<file path="src/rtl/msdap_pkg.sv">
// Shared MSDAP constants and the output serializer state type.
// Contents: output word width, default inter-frame gap, tx state enum.
package msdap_pkg;

  localparam int MSDAP_OUT_W = 40;
  localparam int TX_GAP_DEF  = 2;

  typedef enum logic [1:0] {
    TX_IDLE,
    TX_SHIFT,
    TX_GAP,
    TX_PARITY
  } tx_state_t;

endpackage

</file>
<file path="src/rtl/msdap_serial_tx_if.sv">
// Valid/ready result-pair bus from the compute block to the serializer.
// Signals: in_valid, in_ready, in_data_l, in_data_r (two's complement).
interface msdap_serial_tx_if
  import msdap_pkg::*;
#(
  parameter int W = MSDAP_OUT_W
);

  logic         in_valid;
  logic         in_ready;
  logic [W-1:0] in_data_l;
  logic [W-1:0] in_data_r;

  modport master (
    output in_valid,
    output in_data_l,
    output in_data_r,
    input  in_ready
  );

  modport slave (
    input  in_valid,
    input  in_data_l,
    input  in_data_r,
    output in_ready
  );

endinterface

</file>
<file path="src/rtl/msdap_piso_shift.sv">
// Parallel-load, MSB-first shift register for one serial channel.
// Ports: sClk, reset_n, i_load, i_shift, i_data; o_next = bit after MSB.
module msdap_piso_shift #(
  parameter int W = 40
) (
  input  logic         sClk,
  input  logic         reset_n,
  input  logic         i_load,
  input  logic         i_shift,
  input  logic [W-1:0] i_data,
  output logic         o_next
);

  logic [W-1:0] r_sh;

  // MSB of r_sh is the bit on the line; o_next is the one to drive next.
  assign o_next = r_sh[W-2];

  always_ff @(posedge sClk or negedge reset_n) begin
    if (!reset_n) begin
      r_sh <= '0;
    end else if (i_load) begin
      r_sh <= i_data;
    end else if (i_shift) begin
      r_sh <= {r_sh[W-2:0], 1'b0};
    end
  end

endmodule

</file>
<file path="src/rtl/msdap_serial_tx.sv">
// MSDAP output serializer: L/R word pairs out MSB-first with frame pulse.
// Ports: sClk, reset_n, flush, s_in (slave bus), out_frame,
// out_bit_l, out_bit_r, busy. Option: MSDAP_TX_PARITY_EN adds a
// trailing even-parity cycle per word.
module msdap_serial_tx
  import msdap_pkg::*;
#(
  parameter int WORD_W     = MSDAP_OUT_W,
  parameter int GAP_CYCLES = TX_GAP_DEF
) (
  input  logic             sClk,
  input  logic             reset_n,
  input  logic             flush,
  msdap_serial_tx_if.slave s_in,
  output logic             out_frame,
  output logic             out_bit_l,
  output logic             out_bit_r,
  output logic             busy
);

  localparam int CW = $clog2(WORD_W + 1);
  localparam logic [CW-1:0] CNT_MSB = CW'(WORD_W - 1);
  localparam logic [CW-1:0] CNT_GAP =
    CW'((GAP_CYCLES > 0) ? GAP_CYCLES - 1 : 0);

  tx_state_t      r_state, w_nx_state;
  logic [CW-1:0]  r_cnt, w_nx_cnt;
  logic           r_full, w_nx_full;
  logic [WORD_W-1:0] r_buf_l, r_buf_r;
  logic           r_frame, r_bit_l, r_bit_r, r_busy;
  logic           w_frame, w_bit_l, w_bit_r;
  logic           w_load, w_shift, w_take;
  logic           w_eow, w_idle;
  logic           w_next_l, w_next_r;
`ifdef MSDAP_TX_PARITY_EN
  logic           r_par_l, r_par_r;
`endif

  assign s_in.in_ready = !r_full;
  assign w_take = s_in.in_valid && !r_full && !flush;

  assign out_frame = r_frame;
  assign out_bit_l = r_bit_l;
  assign out_bit_r = r_bit_r;
  assign busy      = r_busy;

  msdap_piso_shift #(.W(WORD_W)) u_piso_l (
    .sClk    (sClk),
    .reset_n (reset_n),
    .i_load  (w_load),
    .i_shift (w_shift),
    .i_data  (r_buf_l),
    .o_next  (w_next_l)
  );

  msdap_piso_shift #(.W(WORD_W)) u_piso_r (
    .sClk    (sClk),
    .reset_n (reset_n),
    .i_load  (w_load),
    .i_shift (w_shift),
    .i_data  (r_buf_r),
    .o_next  (w_next_r)
  );

  always_comb begin
    w_nx_state = r_state;
    w_nx_cnt   = r_cnt;
    w_frame    = 1'b0;
    w_bit_l    = 1'b0;
    w_bit_r    = 1'b0;
    w_load     = 1'b0;
    w_shift    = 1'b0;
    w_eow      = 1'b0;
    w_idle     = 1'b0;
    unique case (r_state)
      TX_IDLE: w_idle = 1'b1;
      TX_SHIFT: begin
        if (r_cnt != '0) begin
          w_shift  = 1'b1;
          w_nx_cnt = r_cnt - 1'b1;
          w_bit_l  = w_next_l;
          w_bit_r  = w_next_r;
        end else begin
`ifdef MSDAP_TX_PARITY_EN
          w_nx_state = TX_PARITY;
          w_bit_l    = r_par_l;
          w_bit_r    = r_par_r;
`else
          w_eow = 1'b1;
`endif
        end
      end
      TX_PARITY: w_eow = 1'b1;
      TX_GAP: begin
        // Last gap cycle is spent in IDLE so a load lands right after it.
        if (r_cnt <= CW'(1)) begin
          w_nx_state = TX_IDLE;
          w_nx_cnt   = '0;
        end else begin
          w_nx_cnt = r_cnt - 1'b1;
        end
      end
      default: w_nx_state = TX_IDLE;
    endcase
    if (w_eow) begin
      if (GAP_CYCLES > 1) begin
        w_nx_state = TX_GAP;
        w_nx_cnt   = CNT_GAP;
      end else if (GAP_CYCLES == 1) begin
        w_nx_state = TX_IDLE;
        w_nx_cnt   = '0;
      end else begin
        w_idle = 1'b1;
      end
    end
    if (w_idle) begin
      if (r_full) begin
        w_load     = 1'b1;
        w_nx_state = TX_SHIFT;
        w_nx_cnt   = CNT_MSB;
        w_frame    = 1'b1;
        w_bit_l    = r_buf_l[WORD_W-1];
        w_bit_r    = r_buf_r[WORD_W-1];
      end else begin
        w_nx_state = TX_IDLE;
        w_nx_cnt   = '0;
      end
    end
    if (flush) begin
      w_nx_state = TX_IDLE;
      w_nx_cnt   = '0;
      w_frame    = 1'b0;
      w_bit_l    = 1'b0;
      w_bit_r    = 1'b0;
      w_load     = 1'b0;
      w_shift    = 1'b0;
    end
    // New word wins over the load: buffer stays full on a same-edge pair.
    if (flush)       w_nx_full = 1'b0;
    else if (w_take) w_nx_full = 1'b1;
    else if (w_load) w_nx_full = 1'b0;
    else             w_nx_full = r_full;
  end

  always_ff @(posedge sClk or negedge reset_n) begin
    if (!reset_n) begin
      r_state <= TX_IDLE;
      r_cnt   <= '0;
      r_full  <= 1'b0;
      r_buf_l <= '0;
      r_buf_r <= '0;
      r_frame <= 1'b0;
      r_bit_l <= 1'b0;
      r_bit_r <= 1'b0;
      r_busy  <= 1'b0;
    end else begin
      r_state <= w_nx_state;
      r_cnt   <= w_nx_cnt;
      r_full  <= w_nx_full;
      r_frame <= w_frame;
      r_bit_l <= w_bit_l;
      r_bit_r <= w_bit_r;
      r_busy  <= (w_nx_state != TX_IDLE) || w_nx_full;
      if (w_take) begin
        r_buf_l <= s_in.in_data_l;
        r_buf_r <= s_in.in_data_r;
      end
    end
  end

`ifdef MSDAP_TX_PARITY_EN
  always_ff @(posedge sClk or negedge reset_n) begin
    if (!reset_n) begin
      r_par_l <= 1'b0;
      r_par_r <= 1'b0;
    end else if (w_load) begin
      r_par_l <= ^r_buf_l;
      r_par_r <= ^r_buf_r;
    end
  end
`endif

endmodule

</file>
<file path="src/flat_wrapper.sv">
// flat-port wrapper written by rule: the top's interface ports become plain ports
module msdap_serial_tx_flat import msdap_pkg::*;
#(
  parameter int WORD_W     = MSDAP_OUT_W,
  parameter int GAP_CYCLES = TX_GAP_DEF
)
  (sClk, reset_n, flush, out_frame, out_bit_l, out_bit_r, busy, s_in_in_valid, s_in_in_data_l, s_in_in_data_r, s_in_in_ready);
  msdap_serial_tx_if #(.W((40))) s_in_i ();
  input  logic sClk;
  input  logic reset_n;
  input  logic flush;
  output logic out_frame;
  output logic out_bit_l;
  output logic out_bit_r;
  output logic busy;
  input wire logic [$bits(s_in_i.in_valid)-1:0] s_in_in_valid;
  input wire logic [$bits(s_in_i.in_data_l)-1:0] s_in_in_data_l;
  input wire logic [$bits(s_in_i.in_data_r)-1:0] s_in_in_data_r;
  output wire logic [$bits(s_in_i.in_ready)-1:0] s_in_in_ready;
  assign s_in_i.in_valid = s_in_in_valid;
  assign s_in_i.in_data_l = s_in_in_data_l;
  assign s_in_i.in_data_r = s_in_in_data_r;
  assign s_in_in_ready = s_in_i.in_ready;
  msdap_serial_tx #(.WORD_W(WORD_W), .GAP_CYCLES(GAP_CYCLES)) u_core (.sClk(sClk), .reset_n(reset_n), .flush(flush), .s_in(s_in_i), .out_frame(out_frame), .out_bit_l(out_bit_l), .out_bit_r(out_bit_r), .busy(busy));
endmodule
</file>
<file path="config.mk">
export PLATFORM = asap7
export DESIGN_NAME = msdap_serial_tx_flat
export DESIGN_NICKNAME = d
export VERILOG_FILES = /design/src/rtl/msdap_pkg.sv /design/src/rtl/msdap_serial_tx_if.sv /design/src/rtl/msdap_piso_shift.sv /design/src/rtl/msdap_serial_tx.sv /design/src/flat_wrapper.sv
export SDC_FILE = /design/constraint.sdc
export NUM_CORES = 1
export LEC_CHECK = 0
export BUFFER_PORTS_ARGS = -buffer_cell BUFx2_ASAP7_75t_R
export CORE_UTILIZATION = 25
export CORNER = BC
export DETAILED_ROUTE_END_ITERATION = 10
export PLACE_DENSITY = 0.51
export SYNTH_ARGS = -nofsm -noshare
export SYNTH_HDL_FRONTEND = slang
export SYNTH_HIERARCHICAL = 1
export SYNTH_MINIMUM_KEEP_SIZE = 0
export SYNTH_SLANG_ARGS = --single-unit
</file>
<file path="constraint.sdc">
# times in ps, capacitances in fF
create_clock -name sClk -period 305 [get_ports sClk]
set_input_delay 15.25 -clock sClk [delete_from_list [all_inputs] [get_ports sClk]]
set_output_delay 15.25 -clock sClk [all_outputs]
set_load 0.5 [all_outputs]
</file>
==> results.toml, run 1 <==
[run_status]
status = "finished clean"

[timing]
setup_violations = 0
fmax_ghz = 3.75
final.setup.tns_ps = 0
rsz0062_at_grt = "no"
finalMaxSlewViolations = 0
fin_crit_ps = 267
fin_skew_ps = 7.14
period_share = 0.875
hold_viol = 0
relSlewSlack = 0.352
worst_slew_pin_slew_ps = 207

[routing]
wl_mm = 2.40
drt_first_pass_iters = 4
drt_iter0_drc = 226
drc = 0
wl_per_cell_um = 1.63
via_count = 8463
via_per_inst = 5.74
ant_nets = 0

[synthesis]
ys_seq_elements = 171
yosysSeqAreaShare = 0.539
synth_area_per_cell_sq_um = 0.146
netlist.area_leader.share = 0.539
yosysWarnings = 35
synth_most_common_cell = "DFFASRHQNx1"
synthTopCellsByArea = "DFFASRHQNx1 (54%), AO21x1 (7.4%), OA211x2 (7.4%)"
yosys.area.top_type = "DFFASRHQNx1"
async_flop_share = 1.00
syn_inst = 824
netlist_area_sq_um = 120
ys.flop_type = "DFFASRHQNx1"
netlist_top_cells_count = "DFFASRHQNx1 (171), INVx1 (165), AO21x1 (102)"
ys_types = 29

[setup_path]
cp_data_required_time_ps = 357
max_stage_delay_ps = 58
worst_ep_arrival_time_ps = 319
cp_top_family = "simple AND/OR/NAND/NOR gates"
cp-start-kind = "flop"
end_kind = "flop"
crit_chain = "AND5x2 -> NAND2x2 -> AND4x2 -> BUFx3 -> NAND2x1 -> OA211x2 -> AO21x2"
path_buf_inv = 1
cp_max_fo = 20
crit_slowest_cell = "DFFASRHQNx1"
critPathKind = "reg2reg"
reg2reg_slack_ps = 38

[cts]
clock-sinks = 171
clock_latency_ps = 62
cts_buffer_depth = 2
cts_inserted_buffers = 17
htreeDepth = 4
cts_setup_buffers = 0
clkTransAtPathRegs_ps = 11
cts-root-buf = "BUFx8"
cts_tree = "built"

[global_route]
grt_pass1_vias = 8108
grt.total_usage = 0.0533
grt_max_degree = 68
grt_pass1_wl_mm = 3.90
grt-ovfl-total = 0

[floorplan]
die-area_sq_um = 573
rows = 80
fp.dieH_um = 23.9
initial_core_util = 0.255
io_pins = 89
die_w_um = 23.9
core_area_sq_um = 472

[power_and_ir_drop]
switching_share = 0.302
power.density_nw_per_um2 = 20800
power.leakage_uw = 0.0780
peakVddDrop_mv = 7.26
internal_power_uw = 2330
power_frac_comb = 0.307
clkPwrFrac = 0.301
p_seq_frac = 0.393
p_switching_uw = 1010

[finish]
stdcell_count = 1475
post_route_cells_drive_above_1_share = 0.467
final_nets = 1386
fillers = 2261
syn_to_final_growth_pct = 33.6
diodes = 0

[placement]
port_buffers = 88
placedCellCount = 1209
dp_hpwl_mm = 1.52
gp_congestion = 0.509

[worst_hold_path]
hold_class = "in2reg"

[flow_run]
drv_cap = 0
[flip-flops by register name, indices dropped and copies added, names as in the netlist, 2 cells and up]
name	flops
u_core/r_cnt	6
u_core/u_piso_l/r_sh	39
u_core/r_state	2
u_core/r_buf_l	40
u_core/u_piso_r/r_sh	39
u_core/r_buf_r	40
[worst paths after layout]
kind | from | to | depth (start not counted)
setup / recovery | u_core/r_cnt[1] | u_core/u_piso_l/r_sh[22] | 7
hold / removal | s_in_in_data_r[29] | u_core/r_buf_r[29] | 5
setup reg to reg | u_core/r_cnt[1] | u_core/u_piso_l/r_sh[22] | 7
hold reg to reg | u_core/r_buf_l[38] | u_core/u_piso_l/r_sh[38] | 2
max in group asynchronous | reset_n | u_core/u_piso_r/r_sh[14] | 5
min in group asynchronous | reset_n | u_core/u_piso_l/r_sh[3] | 4
[per-stage QoR]
step / power, uW / hold slack [ps] / area, sq um / setup WS, ps / util
finish: 3340 / 2.75 / 161 / 38.1 / 0.340
global route: 3460 / 0.566 / 161 / 29.9 / 0.340
CTS: 3360 / 0.00403 / 159 / 40.7 / 0.337
detailed placement: 2280 / 28.5 / 135 / 47.6 / 0.286
global placement: 2280 / 27.6 / 135 / 51.1 / 0.286
floorplan: 2180 / -1.65 / 128 / 75.4 / -
[power groups by stage]
stage               clock, uW  sequential [uW]  combinational (uW)
floorplan                   0             1300                 883
global placement            0             1330                 952
detailed placement          0             1320                 960
CTS                      1020             1310                1020
global route             1050             1330                1080
finish                   1000             1310                1020
[kinds of logic (layout without fill, tap and decap cells)]
family,Yosys count,after routing,synth area share
AO/OA/AOI/OAI,250,250,0.212
buffers and inverters,220,543,0.112
AND/OR/NAND/NOR,178,178,0.134
flip-flops,171,171,0.539
other,3,171,0.00109
XOR/XNOR,2,2,0.00267
[layout make-up]
| class | count | area (sq um) | area share |
|---|---|---|---|
| Sequential cell | 171 | 64.8 | 0.403 |
| Multi-Input combinational cell | 430 | 42.1 | 0.262 |
| Timing Repair Buffer | 346 | 25.7 | 0.160 |
| Tie cell | 171 | 7.48 | 0.0465 |
| Inverter | 165 | 7.22 | 0.0449 |
| Clock buffer | 19 | 5.77 | 0.0359 |
| Tap cell | 160 | 4.67 | 0.0290 |
| Clock inverter | 13 | 2.95 | 0.0183 |
[placed cells by master, fill, tap and decap left out, types with 3 or more instances in the layout]
master,Yosys,final
AND2x2,79,79
AND3x1,5,3
AO21x1,102,102
AO21x2,58,58
BUFx16f,0,16
BUFx2,26,321
BUFx3,12,22
CKINVDCx6p67,0,5
DFFASRHQNx1,171,171
INVx1,165,165
INVx4,0,4
NAND2x1,79,79
OA211x2,76,76
OA21x2,6,6
OR2x2,5,5
TIEHIx1,3,171
[worst register-to-register path: stages, from the launching register on]
cell         delay (ps)
DFFASRHQNx1          58
AND5x2               37
NAND2x2              12
AND4x2               53
BUFx3                38
NAND2x1              15
OA211x2              26
AO21x2               18
[layer usage]
metal	track usage	vias up	routed length, um
M2	0.130	4722	1080
M5	0.0194	0	85
M3	0.0979	279	1100
M7	0	-	0
M1	-	3392	-
M4	0.0168	70	135
M6	0	0	0
[repair_timing]
action,CTS,global route
resized for setup,0,0
endpoints found under the hold margin,157,20
hold buffers,214,20
endpoints found under the setup margin,0,0
Note: power is estimated with default switching activity, not from simulation.
==> run 2, diff against run 1 <==
==> constraint.sdc (replaced) <==
# times in ps, capacitances in fF
create_clock -name sClk -period 290 [get_ports sClk]
set_input_delay 14.5 -clock sClk [delete_from_list [all_inputs] [get_ports sClk]]
set_output_delay 14.5 -clock sClk [all_outputs]
set_load 0.5 [all_outputs]
==> results.toml, run 2 (synthesized netlist as in run 1, its figures left out) <==
[run_status]
status = "finished clean"

[timing]
setup_violations = 0
hold_viol = 0
relSlewSlack = 0.521
hold_slack_ps = 2.49
final.setup.tns_ps = 0
fin_crit_ps = 262
period_share = 0.902
finalWorstSetupSlack_ps = 28.4
fmax_ghz = 3.82
finalMaxSlewViolations = 0
rsz0062_at_grt = "no"
worst_slew_pin_slew_ps = 153
fin_skew_ps = 5.14

[setup_path]
cp_top_family = "simple AND/OR/NAND/NOR gates"
max_stage_delay_ps = 62
crit_slowest_cell = "AND4x2"
cp-start-kind = "flop"
crit_chain = "AND5x2 -> NAND2x2 -> AND4x2 -> BUFx3 -> NAND2x1 -> OA211x2 -> AO21x2"
cp_data_required_time_ps = 343
end_kind = "flop"
worst_ep_arrival_time_ps = 315
critPathKind = "reg2reg"
path_buf_inv = 1
cp_max_fo = 20

[finish]
final_nets = 1396
final_cell_area_sq_um = 161
fillers = 2318
syn_to_final_growth_pct = 34.0
final_cell_mix = "BUFx2 (329), DFFASRHQNx1 (171), TIEHIx1 (171)"
largestRegisters = "u_core/r_buf_l: 40 flops, u_core/r_buf_r: 40 flops"
diodes = 0
post_route_cells_drive_above_1_share = 0.471
post-route-util = 0.341
final_common_cell = "BUFx2"

[routing]
drt_first_pass_iters = 4
wl_per_cell_um = 1.66
drc = 0
wl_mm = 2.47
via_per_inst = 5.76
wl_m3_mm = 1.17
ant_nets = 0
via_count = 8552
maxUsedRoutingLayer = "M5"
wl_m2_mm = 1.07
wl_m4_um = 135
drt_iter0_drc = 161

[cts]
cts_inserted_buffers = 17
cts_buffer_depth = 2
clock_latency_ps = 61
cts-root-buf = "BUFx8"
clkTransAtPathRegs_ps = 11
clock-sinks = 171
htreeDepth = 4
cts_tree = "built"

[floorplan]
core_area_sq_um = 472
rows = 80
die_w_um = 23.9
io_pins = 89
die-area_sq_um = 573
fp.dieH_um = 23.9
initial_core_util = 0.255

[global_route]
grt_pass1_vias = 8172
grt_pass1_wl_mm = 3.99
grt_max_degree = 44
grt-ovfl-total = 0
grt.total_usage = 0.0547

[placement]
place_ws_ps = 32.3
dp_hpwl_mm = 1.55
placed_area_sq_um = 136
port_buffers = 88
gp_congestion = 0.519

[power_and_ir_drop]
power.density_nw_per_um2 = 21700
peakVddDrop_mv = 6.59
power.leakage_uw = 0.0794

[flow_run]
drv_cap = 0

[worst_hold_path]
hold_class = "in2reg"
run 2: final timing paths:
check | from | endpoint | slack, ps | cells after the start
setup / recovery | u_core/r_cnt[2] | u_core/u_piso_l/r_sh[7] | 28 | 7
hold / removal | s_in_in_data_l[38] | u_core/r_buf_l[38] | 2 | 5
setup reg to reg | u_core/r_cnt[2] | u_core/u_piso_l/r_sh[7] | 28 | 7
hold reg to reg | u_core/r_buf_r[36] | u_core/u_piso_r/r_sh[36] | 44 | 2
max in group asynchronous | reset_n | u_core/r_buf_l[22] | 211 | 5
min in group asynchronous | reset_n | u_core/u_piso_r/r_sh[37] | 17 | 5
run 2: where the power goes:
part	internal (uW)	switching [uW]	total, uW
registers	1190	186	1380
clock network	582	439	1020
logic	660	435	1100
run 2: area by class of cell:
class | instances | area [sq um] | share of cell area
multi-input cells | 430 | 42.1 | 0.261
repair buffers | 356 | 26.9 | 0.167
tie cells | 171 | 7.48 | 0.0464
inverters | 165 | 7.22 | 0.0448
flip-flops and latches | 171 | 64.8 | 0.402
clock inverters | 14 | 2.52 | 0.0156
well taps | 160 | 4.67 | 0.0289
clock buffers | 18 | 5.48 | 0.0340
run 2: routing by layer:
metal	track usage	up-vias
M3	0.105	295
M5	0.0194	0
M7	0	-
M4	0.0149	74
M1	-	3412
M2	0.130	4771
M6	0	0
run 2: tightest hold or removal path, stage by stage:
cell and delay (ps):
BUFx2 11, BUFx2 12, BUFx2 12, AND2x2 13
AO21x1 12
run 2: repair_timing:
action                                 4_1_cts  5_1_grt
resized for setup                            0        0
setup buffers                                0        0
hold buffers                               242        0
endpoints found under the hold margin      143        0
run 2: stage by stage:
| step | instances | total power (uW) |
|---|---|---|
| floorplan | 992 | 2300 |
| global placement | 1211 | 2400 |
| detailed placement | 1211 | 2410 |
| CTS | 1485 | 3520 |
| global route | 1485 | 3610 |
| finish | 1485 | 3490 |
==> run 3, diff against run 2 <==
--- a/config.mk
+++ b/config.mk
@@ -10,6 +10,7 @@
 export CORNER = BC
 export DETAILED_ROUTE_END_ITERATION = 10
 export PLACE_DENSITY = 0.51
+export RECOVER_POWER = 25
 export SYNTH_ARGS = -nofsm -noshare
 export SYNTH_HDL_FRONTEND = slang
 export SYNTH_HIERARCHICAL = 1
==> results.toml, run 3 (synthesized netlist as in run 1, its figures left out) <==
[routing]
drc = 0
drt_iter0_drc = 161
wl_mm = 2.47
via_per_inst = 5.75
drt_first_pass_iters = 4
ant_nets = 0
via_count = 8543
wl_per_cell_um = 1.66

[cts]
cts_inserted_buffers = 17
clock_latency_ps = 61
cts_buffer_depth = 2
htreeDepth = 4
clkTransAtPathRegs_ps = 11
cts_tree = "built"
cts-root-buf = "BUFx8"
clock-sinks = 171
cts_setup_buffers = 0

[setup_path]
cp_max_fo = 20
cp_data_required_time_ps = 343
critPathKind = "reg2reg"
cp-start-kind = "flop"
worst_ep_arrival_time_ps = 315
end_kind = "flop"

[global_route]
grt_pass1_wl_mm = 3.99
grt-ovfl-total = 0
grt_pass1_vias = 8172
grt.total_usage = 0.0547
grt_max_degree = 44

[finish]
final_cell_area_sq_um = 161
largestRegisters = "u_core/r_buf_l: 40 flops, u_core/r_buf_r: 40 flops"
post_route_cells_drive_above_1_share = 0.471
final_nets = 1396
syn_to_final_growth_pct = 33.8
final_common_cell = "BUFx2"
fillers = 2322
diodes = 0
final_cell_mix = "BUFx2 (335), DFFASRHQNx1 (171), TIEHIx1 (171)"

[power_and_ir_drop]
internal_power_uw = 2430
clkPwrFrac = 0.292
power.density_nw_per_um2 = 21700
switching_share = 0.303
peakVddDrop_mv = 6.59
power_frac_comb = 0.313
p_seq_frac = 0.394
p_switching_uw = 1060
power.leakage_uw = 0.0792

[floorplan]
initial_core_util = 0.255
die_w_um = 23.9
core_area_sq_um = 472
io_pins = 89
die-area_sq_um = 573
rows = 80
fp.dieH_um = 23.9

[placement]
port_buffers = 88
placed_area_sq_um = 136
gp_congestion = 0.519
dp_hpwl_mm = 1.55

[timing]
rsz0062_at_grt = "no"
final.setup.tns_ps = 0
fin_crit_ps = 262
relSlewSlack = 0.522
finalMaxSlewViolations = 0
fmax_ghz = 3.82
fin_skew_ps = 5.18
setup_violations = 0
period_share = 0.902
worst_slew_pin_slew_ps = 153
hold_viol = 0

[run_status]
status = "finished clean"

[worst_hold_path]
hold_class = "in2reg"

[flow_run]
drv_cap = 0
## run 3: metrics by stage
step	hold slack, ps	power (uW)	setup WS [ps]	utilization	instances
2_1_floorplan	-2.40	2300	60.4	-	992
3_3_place_gp	26.7	2400	36.0	0.287	1211
3_5_place_dp	26.4	2410	32.3	0.287	1211
4_1_cts	0.0514	3520	26.7	0.341	1485
5_1_grt	0.273	3610	19.6	0.341	1485
6_report	2.49	3490	28.4	0.341	1485
## run 3: final timing paths
path	to	slack (ps)	cells after the start	startpoint
max	u_core/u_piso_l/r_sh[7]	28	7	u_core/r_cnt[2]
min	u_core/r_buf_l[38]	2	5	s_in_in_data_l[38]
max reg2reg	u_core/u_piso_l/r_sh[7]	28	7	u_core/r_cnt[2]
min reg2reg	u_core/u_piso_r/r_sh[36]	44	2	u_core/r_buf_r[36]
max in group asynchronous	u_core/r_buf_l[22]	210	5	reset_n
min in group asynchronous	u_core/u_piso_r/r_sh[2]	22	5	reset_n
## run 3: per-layer routing
| layer | GRT usage | share of wire | wire length, um | up-vias |
|---|---|---|---|---|
| M1 | - | - | - | 3412 |
| M2 | 0.130 | 0.43 | 1070 | 4760 |
| M3 | 0.105 | 0.47 | 1170 | 297 |
| M4 | 0.0149 | 0.055 | 136 | 74 |
| M5 | 0.0194 | 0.036 | 90 | 0 |
| M6 | 0 | 0 | 0 | 0 |
| M7 | 0 | 0 | 0 | - |
## run 3: timing repair
action                    in CTS  in global routing
gates resized for setup        0                  0
hold endpoints to repair     143                  0
hold buffers                 242                  0
## run 3: final cells by class
cell class	instances	area, sq um	share of cell area
tie	171	7.48	0.0464
clock inverter	14	2.52	0.0157
clock buffer	18	5.48	0.0340
multi-input combinational	430	42.1	0.261
sequential	171	64.8	0.402
tap	160	4.67	0.0290
timing repair buffer	356	26.8	0.166
inverter	165	7.22	0.0448
## run 3: worst max-delay path: stages (launching register included)
cell and delay, ps:
DFFASRHQNx1 56, AND5x2 35, NAND2x2 12, AND4x2 62, BUFx3 34, NAND2x1 8, OA211x2 26, AO21x2 18
## run 3: power groups by stage
stage               Clock, uW  Combinational (uW)  Sequential (uW)
global route             1070                1150             1390
detailed placement          0                1020             1390
floorplan                   0                 928             1370
CTS                      1040                1100             1380
global placement            0                1010             1400
finish                   1020                1090             1380
